## src/rtl/uart_apb_cmd_master.sv

```systemverilog
// uart_apb_cmd_master
// Turns byte-framed commands from a UART receive stream into single APB
// transfers and returns one response byte per frame on a transmit stream.
//   Write frame : 'W', addr, data  -> 'K' on success
//   Read frame  : 'R', addr        -> PRDATA on success
//   Slave error or unknown command -> 'E'
// A frame that stalls between bytes for TIMEOUT cycles is abandoned silently.

module uart_apb_cmd_master #(
   parameter int ADDR_W  = 5,
   parameter int TIMEOUT = 1000
) (
   input  logic              PCLK,
   input  logic              PRESETN,
   input  logic [7:0]        RX_DATA,
   input  logic              RX_VALID,
   output logic [7:0]        TX_DATA,
   output logic              TX_VALID,
   input  logic              TX_READY,
   output logic [ADDR_W-1:0] PADDR,
   output logic              PSEL,
   output logic              PENABLE,
   output logic              PWRITE,
   output logic [7:0]        PWDATA,
   input  logic [7:0]        PRDATA,
   input  logic              PREADY,
   input  logic              PSLVERR,
   output logic              RX_DROP,
   output logic              BUSY
);

   localparam logic [7:0] CMD_WRITE = 8'h57;
   localparam logic [7:0] CMD_READ  = 8'h52;
   localparam logic [7:0] RSP_OK    = 8'h4B;
   localparam logic [7:0] RSP_ERR   = 8'h45;

   // Counter only has to reach TIMEOUT-1, so log2(TIMEOUT) bits suffice.
   localparam int              CNT_W    = $clog2(TIMEOUT);
   localparam logic [CNT_W-1:0] CNT_LAST = CNT_W'(TIMEOUT - 1);

   typedef enum logic [2:0] {
      ST_IDLE,
      ST_GET_ADDR,
      ST_GET_DATA,
      ST_SETUP,
      ST_ACCESS,
      ST_RESP
   } state_t;

   state_t              state_reg;
   logic [CNT_W-1:0]    timer_reg;
   logic                dir_write_reg;
   logic [7:0]          tx_data_reg;
   logic                tx_valid_reg;
   logic [ADDR_W-1:0]   paddr_reg;
   logic                psel_reg;
   logic                penable_reg;
   logic                pwrite_reg;
   logic [7:0]          pwdata_reg;
   logic [ADDR_W-1:0]   addr_field;

   // Address taken from the low bits of the address byte; zero-padded
   // when the bus is wider than a byte.
   genvar gi;
   generate
      for (gi = 0; gi < ADDR_W; gi++) begin : g_addr
         if (gi < 8) begin : g_bit
            assign addr_field[gi] = RX_DATA[gi];
         end else begin : g_pad
            assign addr_field[gi] = 1'b0;
         end
      end
   endgenerate

   // Frame parser, APB sequencer and response holder with registered outputs.
   always_ff @(posedge PCLK or negedge PRESETN) begin
      if (!PRESETN) begin
         state_reg     <= ST_IDLE;
         timer_reg     <= '0;
         dir_write_reg <= 1'b0;
         tx_data_reg   <= 8'h00;
         tx_valid_reg  <= 1'b0;
         paddr_reg     <= '0;
         psel_reg      <= 1'b0;
         penable_reg   <= 1'b0;
         pwrite_reg    <= 1'b0;
         pwdata_reg    <= 8'h00;
      end else begin
         case (state_reg)
            ST_IDLE: begin
               if (RX_VALID) begin
                  timer_reg <= '0;
                  if (RX_DATA == CMD_WRITE || RX_DATA == CMD_READ) begin
                     dir_write_reg <= (RX_DATA == CMD_WRITE);
                     state_reg     <= ST_GET_ADDR;
                  end else begin
                     tx_data_reg  <= RSP_ERR;
                     tx_valid_reg <= 1'b1;
                     state_reg    <= ST_RESP;
                  end
               end
            end

            ST_GET_ADDR: begin
               // An arriving byte wins over an expiring timer.
               if (RX_VALID) begin
                  timer_reg <= '0;
                  paddr_reg <= addr_field;
                  if (dir_write_reg) begin
                     state_reg <= ST_GET_DATA;
                  end else begin
                     pwrite_reg <= 1'b0;
                     psel_reg   <= 1'b1;
                     state_reg  <= ST_SETUP;
                  end
               end else if (timer_reg == CNT_LAST) begin
                  timer_reg <= '0;
                  state_reg <= ST_IDLE;
               end else begin
                  timer_reg <= timer_reg + 1'b1;
               end
            end

            ST_GET_DATA: begin
               if (RX_VALID) begin
                  timer_reg  <= '0;
                  pwdata_reg <= RX_DATA;
                  pwrite_reg <= 1'b1;
                  psel_reg   <= 1'b1;
                  state_reg  <= ST_SETUP;
               end else if (timer_reg == CNT_LAST) begin
                  timer_reg <= '0;
                  state_reg <= ST_IDLE;
               end else begin
                  timer_reg <= timer_reg + 1'b1;
               end
            end

            ST_SETUP: begin
               penable_reg <= 1'b1;
               state_reg   <= ST_ACCESS;
            end

            ST_ACCESS: begin
               if (PREADY) begin
                  psel_reg     <= 1'b0;
                  penable_reg  <= 1'b0;
                  tx_valid_reg <= 1'b1;
                  if (PSLVERR) begin
                     tx_data_reg <= RSP_ERR;
                  end else if (pwrite_reg) begin
                     tx_data_reg <= RSP_OK;
                  end else begin
                     tx_data_reg <= PRDATA;
                  end
                  state_reg <= ST_RESP;
               end
            end

            ST_RESP: begin
               if (TX_READY) begin
                  tx_valid_reg <= 1'b0;
                  state_reg    <= ST_IDLE;
               end
            end

            default: begin
               psel_reg     <= 1'b0;
               penable_reg  <= 1'b0;
               tx_valid_reg <= 1'b0;
               state_reg    <= ST_IDLE;
            end
         endcase
      end
   end

   assign TX_DATA  = tx_data_reg;
   assign TX_VALID = tx_valid_reg;
   assign PADDR    = paddr_reg;
   assign PSEL     = psel_reg;
   assign PENABLE  = penable_reg;
   assign PWRITE   = pwrite_reg;
   assign PWDATA   = pwdata_reg;

   // Bytes arriving while a transfer or response is in flight are lost;
   // flag them in the same cycle so the host side can notice.
   assign RX_DROP = RX_VALID && (state_reg == ST_SETUP  ||
                                 state_reg == ST_ACCESS ||
                                 state_reg == ST_RESP);
   assign BUSY    = (state_reg != ST_IDLE);

endmodule

```

## config.mk

```make
export PLATFORM = ihp-sg13g2
export DESIGN_NAME = uart_apb_cmd_master
export DESIGN_NICKNAME = d
export VERILOG_FILES = /design/src/rtl/uart_apb_cmd_master.sv
export SDC_FILE = /design/constraint.sdc
export NUM_CORES = 1
export LEC_CHECK = 0
export ABC_AREA = 1
export CORE_MARGIN = 24
export CORE_UTILIZATION = 45
export DETAILED_ROUTE_END_ITERATION = 10
export DONT_BUFFER_PORTS = 1
export GPL_TIMING_DRIVEN = 0
export PLACE_DENSITY_LB_ADDON = 0.05
export SETUP_SLACK_MARGIN = 0.05
export SKIP_LAST_GASP = 1
export SLEW_MARGIN = 40
export SYNTH_ARGS = -nofsm -noshare
export SYNTH_HDL_FRONTEND = slang
export SYNTH_SLANG_ARGS = --single-unit
```

## constraint.sdc

```tcl
create_clock -name PCLK -period 1.3 [get_ports PCLK]
set_clock_uncertainty 0.05 [all_clocks]
set_input_delay 0.065 -clock PCLK [delete_from_list [all_inputs] [get_ports PCLK]]
set_output_delay 0.065 -clock PCLK [all_outputs]
set_load 0.05 [all_outputs]
```

==> results of run 1 <==
==> metal layers <==
| metal | track usage [%] | up-vias |
|---|---|---|
| Metal5 | 0 | - |
| Metal3 | 8.82 | 29 |
| Metal1 | - | 882 |
| Metal2 | 13.5 | 781 |
| Metal4 | 0.152 | 0 |
==> area by class of cell <==
| type | instances | area [sq um] | share of cell area (%) |
|---|---|---|---|
| flip-flops and latches | 39 | 1920 | 43.9 |
| multi-input cells | 159 | 1470 | 33.6 |
| repair buffers | 47 | 640 | 14.7 |
| inverters | 28 | 163 | 3.75 |
| clock buffers | 9 | 131 | 3.00 |
| plain buffers | 3 | 38.1 | 0.874 |
| clock inverters | 1 | 5.44 | 0.125 |
==> final timing paths <==
| path | cells past startpoint | endpoint | slack, ns | from |
|---|---|---|---|---|
| max in group asynchronous | 2 | TX_DATA[4] | 0.72 | PRESETN |
| worst max-delay path | 10 | TX_DATA[3] | 0.08 | state_reg[0] |
| worst min-delay path | 3 | TX_DATA[1] | 0.02 | PRDATA[1] |
| worst max register to register | 10 | TX_DATA[3] | 0.08 | state_reg[0] |
| worst min register to register | 2 | timer_reg[1] | 0.24 | timer_reg[1] |
| min in group asynchronous | 2 | timer_reg[4] | 0.44 | PRESETN |
==> cells in the final DEF, fill, tap and decap left out <==
cell            n
nand2_2        10
nor2b_1         9
mux2_1          3
inv_2           3
xor2_1          1
inv_1          25
inv_4           1
buf_4          11
nor2b_2         1
nor2_2          9
buf_1          22
dlygate4sd3_1  17
a21oi_1        15
nand3b_1        1
nor4_1          1
nor3_1          6
o21ai_1        14
buf_16          2
buf_8           4
dfrbpq_2        3
a21oi_2         4
nand2b_1        3
a22oi_1         1
a21o_1          3
nand4_1         3
nor3_2          3
nand3_1         9
dfrbpq_1       36
nand2_1        43
buf_2           3
nor2_1         20
==> kinds of logic after synthesis <==
group,Yosys count
AOI/OAI and AO/OA,37
xor gates and xnor gates,1
buffers and inverters,31
DFF,39
muxes,3
and+or+nand+nor,118
==> Yosys cell counts, types with 5 or more instances <==
cell type / count
nand2_1: 48
dfrbpq_1: 39
inv_1: 27
nor2_1: 22
a21oi_1: 18
o21ai_1: 14
nand3_1: 9
nor2b_1: 9
nor2_2: 7
nor3_1: 7
nand2_2: 5
==> power groups by stage <==
stage	Sequential [W]	Combinational [W]	Clock [W]
after floorplan	0.00298	0.000821	0
after detailed placement	0.00309	0.00105	0
after global placement	0.00308	0.000979	0
after CTS	0.00308	0.00119	0.000553
after global routing	0.00311	0.00175	0.000597
final	0.00305	0.00159	0.000532
==> repair_timing <==
action	in CTS	in global routing
endpoints found under the setup margin	23	27
hold buffers	14	4
resized for setup	11	19
pin swaps	3	18
endpoints found under the hold margin	59	41
setup buffers	6	20
cloned	0	0
==> worst max-delay path, stage by stage (launching register included) <==
cell      delay [ns]
dfrbpq_2        0.21
nor2_2          0.10
nand2_2         0.20
inv_2           0.08
nand2_2         0.05
o21ai_1         0.06
nor2_2          0.10
buf_8           0.09
buf_16          0.08
a21oi_2         0.05
nor2_1          0.05
==> per-stage QoR <==
stage / TNS, ns / instances
after floorplan: 0 / 229
after global placement: -0.436 / 229
after detailed placement: -1.85 / 234
after CTS: 0 / 264
after global routing: 0 / 286
final: 0 / 286
==> flow_summary.yaml, run 1 <==
timing:
  hold_violations: 0
  rsz0062_at_grt: "true"
  drv_slew: 0
  drv_fanout: 1
  slew_headroom_pct: 88.3
  worst_pin_slew_ns: 0.293
  fin_hold_ws_ns: 0.0199
  period_minus_slack_ns: 1.22
  min_period_over_period_pct: 94.0
  fmax_mhz: 819
  fin_ws_ns: 0.0786
  finalSetupViolCount: 0
power_and_ir_drop:
  total_power_w: 0.00517
  clockPowerShare_pct: 10.3
  combPwrFrac_pct: 30.7
  p_switching_w: 0.00193
  internal_power_w: 0.00324
  leakage_nw: 209
  seq_power_share_pct: 59.0
  ir_drop_v: 0.0101
  powerDensity_nw_per_um2: 1190
  swShare_pct: 37.3
route:
  routed_wl_um: 7440
  metal4_length_um: 173
  wl_per_cell_um: 26.0
  dr.pass1.iters: 4
  post-route-drc-count: 0
  via_count: 1692
  drt_iter0_markers: 93
  metal2_length_um: 3970
  metal3_length_um: 3290
  top_layer: "Metal4"
  detail-route-antenna-nets: 0
  avgViaCountPerCell: 5.92
place:
  pre_cts_slack_ns: -0.225
  dp_hpwl_um: 5120
  routabilityCongestion: 0.474
  portBuffers: 0
  place_area_sq_um: 3550
synthesis:
  synth_area_sq_um: 3510
  synth_nets: 251
  synth_top_area_share_pct: 54.4
  avgSynthCellArea_sq_um: 15.3
  ys_types: 25
  synth-seq-cells: 39
  synthCells: 229
  yosys.area_share.simple_pct: 28.3
  synth_mux_area_share_pct: 1.55
  seq_area_frac_synth_pct: 54.4
  synth_top_area_cell: "dfrbpq_1"
  synthXorXnorAreaFrac_pct: 0.414
  ys_top_cells_by_area: "dfrbpq_1 (54%), nand2_1 (9.9%), a21oi_1 (4.7%)"
  yosys_warnings: 1
  synth_compound_area_share_pct: 10.1
  yosys_most_used_dff: "dfrbpq_1"
  synth_comb_area_leader: "simple AND/OR/NAND/NOR gates"
clock_tree:
  cts_buffers: 9
  clockRootBuffer: "buf_4"
  clk_latency_ns: 0.23
  path_clk_slew_ns: 0.04
  clock-sinks: 39
  cts_max_level: 3
  tritoncts: "done"
  cts.path.max_buffers: 2
setup_path:
  cp_max_fo: 8
  setup.worst_path.end_class: "register"
  cp.required_ns: 1.37
  worst_setup_path_start_kind: "register"
  critPathArrivalTime_ns: 1.29
  criticalPathCategory: "register to register"
global_routing:
  grt_max_degree: 40
  globalRouteTotalUtil_pct: 5.47
  grt_pass1_wl_um: 11000
  grt_pass1_vias: 1672
  antenna_found_initial: 0
  globalRouteOverflowTotal: 0
outcome:
  status: "finished with violations"
  violations: "max-fanout violations"
finish:
  final_area_sq_um: 4360
  largest_reg_flops: 10
  syn2layout_area_growth_pct: 24.3
  final_nets: 309
  fin_util_pct: 59.7
  fillerInstances: 397
  drive_above_1_share_pct: 18.9
  diodes: 0
floorplan:
  start_util_pct: 48.0
  io_pins: 49
  dieArea_sq_um: 18600
  nWellTaps: 0
  core_sq_um: 7300
  dieWidth_um: 136
  rows: 22
  die_y_um: 136
run:
  drv_cap: 0
worst_hold_path:
  hold_class: "primary input to register"
(Power assumes the default switching activity.)
==> run 2: changes to the inputs <==
- CORE_MARGIN: 24 -> default
- SETUP_SLACK_MARGIN: 0.05 -> default
==> run 2 against run 1 <==
  * Global-route usage up 0.94 points
  * First-iteration DRC count down 35%
  * Worst hold slack worse by 0.0093 ns
  * The flow still finishes with violations (max-fanout violations)
  * Cell count down 1.0%
  * Non-clock buffer count down 3
  * Largest cell class unchanged
  * Critical path depth unchanged
  * Total power down 5.3%
  * Register-to-register slack about the same
  * Sequential power about the same
==> flow_summary.yaml, run 2 (same netlist as run 1, synthesis figures left out) <==
worst_hold_path:
  hold_class: "primary input to register"
  holdPathStages: 3
timing:
  worst_pin_slew_ns: 0.295
  slew_headroom_pct: 88.2
  drv_slew: 0
  min_period_over_period_pct: 94.1
  hold_violations: 0
  fmax_mhz: 818
  period_minus_slack_ns: 1.22
  finalSetupViolCount: 0
  fin_hold_ws_ns: 0.0106
  rsz0062_at_grt: "true"
  drv_fanout: 1
finish:
  largest_reg_flops: 10
  diodes: 0
  final_area_sq_um: 4180
  syn2layout_area_growth_pct: 19.1
  drive_above_1_share_pct: 14.8
  layout_common_cells: "nand2_1 (45), dfrbpq_1 (36), buf_1 (27), inv_1 (26), nor2_1 (22)"
  fin_util_pct: 57.2
  final_nets: 306
  final_common_cell: "nand2_1"
  finalNonFillerCells: 283
  fillerInstances: 417
clock_tree:
  cts.path.max_buffers: 2
  cts_max_level: 3
  clockRootBuffer: "buf_4"
  clk_latency_ns: 0.22
  clock-sinks: 39
  path_clk_slew_ns: 0.04
  cts_buffers: 9
  tritoncts: "done"
outcome:
  violations: "max-fanout violations"
  status: "finished with violations"
floorplan:
  nWellTaps: 0
  die_y_um: 123
  start_util_pct: 48.0
  dieArea_sq_um: 15200
  dieWidth_um: 123
  io_pins: 49
  core_sq_um: 7300
  rows: 22
route:
  drt_iter0_markers: 60
  routed_wl_um: 6920
  via_count: 1666
  post-route-drc-count: 0
  avgViaCountPerCell: 5.89
  dr.pass1.iters: 6
  detail-route-antenna-nets: 0
  wl_per_cell_um: 24.5
place:
  portBuffers: 0
  routabilityCongestion: 0.506
  place_area_sq_um: 3550
  place_inst: 234
  dp_hpwl_um: 5040
setup_path:
  worst_setup_path_start_kind: "register"
  setup.worst_path.end_class: "register"
  critPathArrivalTime_ns: 1.28
  rr_worst_depth: 10
  criticalPathCategory: "register to register"
  cp.required_ns: 1.36
  cp_max_fo: 8
global_routing:
  globalRouteTotalUtil_pct: 6.41
  grt_pass1_vias: 1683
  grt_max_degree: 40
  globalRouteOverflowTotal: 0
  grt_pass1_wl_um: 11000
  antenna_found_initial: 0
run:
  drv_cap: 0
power_and_ir_drop:
  total_power_w: 0.00490
  leakage_nw: 214
  ir_drop_v: 0.0116
  powerDensity_nw_per_um2: 1170
run 2: repair_timing:
item | 4_1_cts | 5_1_grt
pin swaps | 3 | 6
hold buffers | 12 | 2
hold endpoints to repair | 56 | 39
setup buffers | 7 | 19
setup endpoints to repair | 25 | 23
resized for setup | 8 | 9
run 2: power by group:
group	internal, W	total, W	switching (W)
Combinational	0.000540	0.00132	0.000781
Clock	0.000256	0.000523	0.000267
Sequential	0.00227	0.00305	0.000784
run 2: metal layers:
| layer | wire length (um) | track usage, % |
|---|---|---|
| Metal2 | 3780 | 16.5 |
| Metal3 | 3030 | 9.98 |
| Metal4 | 109 | 0 |
| Metal5 | 0 | 0 |
run 2: worst max-delay path: stages, from the launching register on:
cell      delay (ns)
dfrbpq_2        0.21
nor2_2          0.08
nand2_2         0.18
inv_2           0.09
nand2_2         0.05
o21ai_1         0.06
nor2_2          0.08
buf_2           0.09
buf_4           0.09
a21oi_1         0.09
nor2_1          0.05
run 2: cell type report:
| class | count | area, sq um | area share [%] |
|---|---|---|---|
| Clock inverter | 1 | 5.44 | 0.130 |
| Sequential cell | 39 | 1920 | 45.9 |
| Clock buffer | 9 | 131 | 3.13 |
| Multi-Input combinational cell | 159 | 1430 | 34.3 |
| Inverter | 28 | 165 | 3.95 |
| Buffer | 2 | 16.3 | 0.391 |
| Timing Repair Buffer | 45 | 512 | 12.2 |
run 2: metrics by stage:
step | setup TNS (ns) | setup WS (ns)
finish | 0 | 0.0768
detailed placement | -3.80 | -0.352
floorplan | 0 | 0.00249
global placement | -2.35 | -0.207
global route | -0.140 | -0.0284
CTS | 0 | 0.0124
run 2: final timing paths:
path	from	to	slack (ns)
max reg2reg	state_reg[1]	TX_DATA[3]	0.08
max in group asynchronous	PRESETN	TX_DATA[5]	0.72
min reg2reg	timer_reg[6]	timer_reg[6]	0.25
min	PRDATA[0]	TX_DATA[0]	0.01
min in group asynchronous	PRESETN	state_reg[2]	0.45
max	state_reg[1]	TX_DATA[3]	0.08
==> run 3: changes to the inputs <==
- ABC_AREA: 1 -> default
==> run 3 against run 2 <==
  * The flow still finishes with violations (max-fanout violations)
  * Sequential share of layout area fell by 3.0 points
  * Worst hold slack improved by 0.0033 ns
  * Fmax down 5.3%
  * Clock-buffer cell count stayed put
  * First-iteration DRC count grew 10%
  * Final area is 6.7% higher
  * Clock power about the same
  * Utilization down 0.66 points
  * Critical path type is now register to output port
  * Critical endpoint is now RX_DROP
  * Largest cell class unchanged
  * Largest power group unchanged
  * Highest routed layer unchanged
==> flow_summary.yaml, run 3 <==
power_and_ir_drop:
  leakage_nw: 243
  powerDensity_nw_per_um2: 1120
  ir_drop_v: 0.00988
route:
  dr.pass1.iters: 4
  detail-route-antenna-nets: 0
  drt_iter0_markers: 66
  avgViaCountPerCell: 6.56
  via_count: 1685
  routed_wl_um: 7370
  post-route-drc-count: 0
  wl_per_cell_um: 28.7
global_routing:
  globalRouteOverflowTotal: 0
  grt_pass1_wl_um: 11200
  grt_pass1_vias: 1645
  grt_max_degree: 40
  globalRouteTotalUtil_pct: 6.52
  antenna_found_initial: 0
synthesis:
  synthTopCellsByCount: "dfrbpq_1 (39), mux2_1 (21), nor2_1 (19)"
  avgSynthCellArea_sq_um: 18.2
  synth_top_area_share_pct: 50.8
  ys_types: 33
  synth-seq-cells: 39
  synth_nets: 229
  ys_top_cells_by_area: "dfrbpq_1 (51%), mux2_1 (10%), nor2_1 (3.7%)"
  synth_area_sq_um: 3760
  yosys_most_used_dff: "dfrbpq_1"
  synthCells: 207
  seq_area_frac_synth_pct: 50.8
  yosysMostFrequentCell: "dfrbpq_1"
  yosys_warnings: 1
  synth_top_area_cell: "dfrbpq_1"
floorplan:
  die_y_um: 126
  core_sq_um: 7890
  nWellTaps: 0
  dieWidth_um: 126
  rows: 23
  start_util_pct: 47.7
  dieArea_sq_um: 16000
  io_pins: 49
place:
  dp_hpwl_um: 5250
  routabilityCongestion: 0.522
  portBuffers: 0
  pre_cts_slack_ns: -0.199
setup_path:
  worst_setup_path_start_kind: "register"
  rr_worst_depth: 8
  reg2reg_setup_slack_ns: 0.09
  worst_r2r_endpoint: "timer_reg[7]"
  cp_max_fo: 8
  worstReg2RegStart: "state_reg[0]"
  cp.required_ns: 1.19
  criticalPathCategory: "register to output port"
  critPathArrivalTime_ns: 1.18
  setup.worst_path.end_class: "output port"
worst_hold_path:
  holdPathStages: 3
  whs_endpoint: "TX_DATA[2]"
  hold_class: "primary input to register"
  holdCritStartpoint: "PRDATA[2]"
timing:
  setup-tns-final_ns: 0
  fmax_mhz: 774
  fin_hold_ws_ns: 0.0139
  rsz0062_at_grt: "true"
  worst_pin_slew_ns: 0.419
  drv_slew: 0
  period_minus_slack_ns: 1.29
  drv_fanout: 1
  fin_ws_ns: 0.00875
  hold_violations: 0
  slew_headroom_pct: 83.3
  finalSetupViolCount: 0
  min_period_over_period_pct: 99.3
finish:
  drive_above_1_share_pct: 12.5
  final_nets: 280
  layout_common_cells: "dfrbpq_1 (38), mux2_1 (21), dlygate4sd3_1 (18), buf_1 (17), nor2_1 (17)"
  diodes: 0
  largest_reg_flops: 10
  final_common_cell: "dfrbpq_1"
  syn2layout_area_growth_pct: 18.6
run:
  drv_cap: 0
clock_tree:
  cts.path.max_buffers: 2
  cts_max_level: 3
  path_clk_slew_ns: 0.04
  tritoncts: "done"
  clockRootBuffer: "buf_4"
  clk_latency_ns: 0.23
  clock-sinks: 39
  cts_buffers: 9
outcome:
  status: "finished with violations"
  violations: "max-fanout violations"
run 3: changes by cell type in the layout (fill, tap and decap cells not counted), moves of 7 or more:
cell      change
a21oi_1      -10
nand2b_1      +8
inv_1        -16
mux2_1       +18
nor2b_1       -7
nand2_1      -34
and2_1        +8
nand2_2       -7
buf_1        -10
run 3: logic make-up (layout without fill, tap and decap cells):
family	count (synthesis)	in the layout	share of synthesized area (%)
flops	39	39	50.8
xor+xnor	7	7	2.70
simple gates	89	89	22.1
mux	21	21	10.1
buf+inv	18	68	5.31
compound gates	33	33	8.92
run 3: report_power, final:
part	internal [W]	switching (W)
logic	0.000729	0.000684
clock network	0.000256	0.000270
registers	0.00224	0.000799
run 3: final cells by class:
| class | instances | area (sq um) |
|---|---|---|
| repair buffers | 40 | 543 |
| multi-input cells | 150 | 1670 |
| flip-flops and latches | 39 | 1910 |
| fillers | 416 | 3430 |
| plain buffers | 9 | 151 |
| clock buffers | 9 | 131 |
| clock inverters | 1 | 5.44 |
| inverters | 9 | 49.0 |
run 3: metrics by stage:
step                total power (W)  cells  area (sq um)  util (%)
floorplan                   0.00394    207          3760         -
global placement            0.00419    207          3760      47.7
detailed placement          0.00428    216          3820      48.5
CTS                         0.00491    247          4310      54.6
global route                0.00520    257          4460      56.5
finish                      0.00497    257          4460      56.5
run 3: worst max-delay path by stage:
| stage | from | end | slack, ns | depth (start not counted) |
|---|---|---|---|---|
| 4_1_cts | state_reg[2] | RX_DROP | -0.01 | 6 |
| 6_report | state_reg[2] | RX_DROP | 0.009 | 6 |
| 3_5_place_dp | state_reg[1] | TX_DATA[1] | -0.20 | 7 |
| 5_1_grt | state_reg[0] | RX_DROP | -0.06 | 7 |
| 2_1_floorplan | state_reg[1] | TX_DATA[0] | 0.25 | 5 |
| 3_3_place_gp | timer_reg[5] | timer_reg[7] | 0.04 | 4 |
run 3: per-layer routing:
| metal | wire length [um] | global-route usage (%) | vias up |
|---|---|---|---|
| Metal1 | - | - | 855 |
| Metal2 | 4090 | 17.3 | 788 |
| Metal3 | 3060 | 9.71 | 42 |
| Metal4 | 217 | 0 | 0 |
| Metal5 | 0 | 0 | - |
run 3: what timing repair did:
item | CTS | global route
hold endpoints to repair | 62 | 39
resized for setup | 11 | 4
hold buffers | 17 | 2
pin swaps | 3 | 2
setup buffers | 4 | 8
setup endpoints to repair | 17 | 26
run 3: worst max-delay path: stages (launching register included):
cell and delay, ns:
dfrbpq_1 0.20, buf_8 0.08, buf_2 0.12, buf_1 0.12, buf_4 0.13, a21o_1 0.11, and2_2 0.18
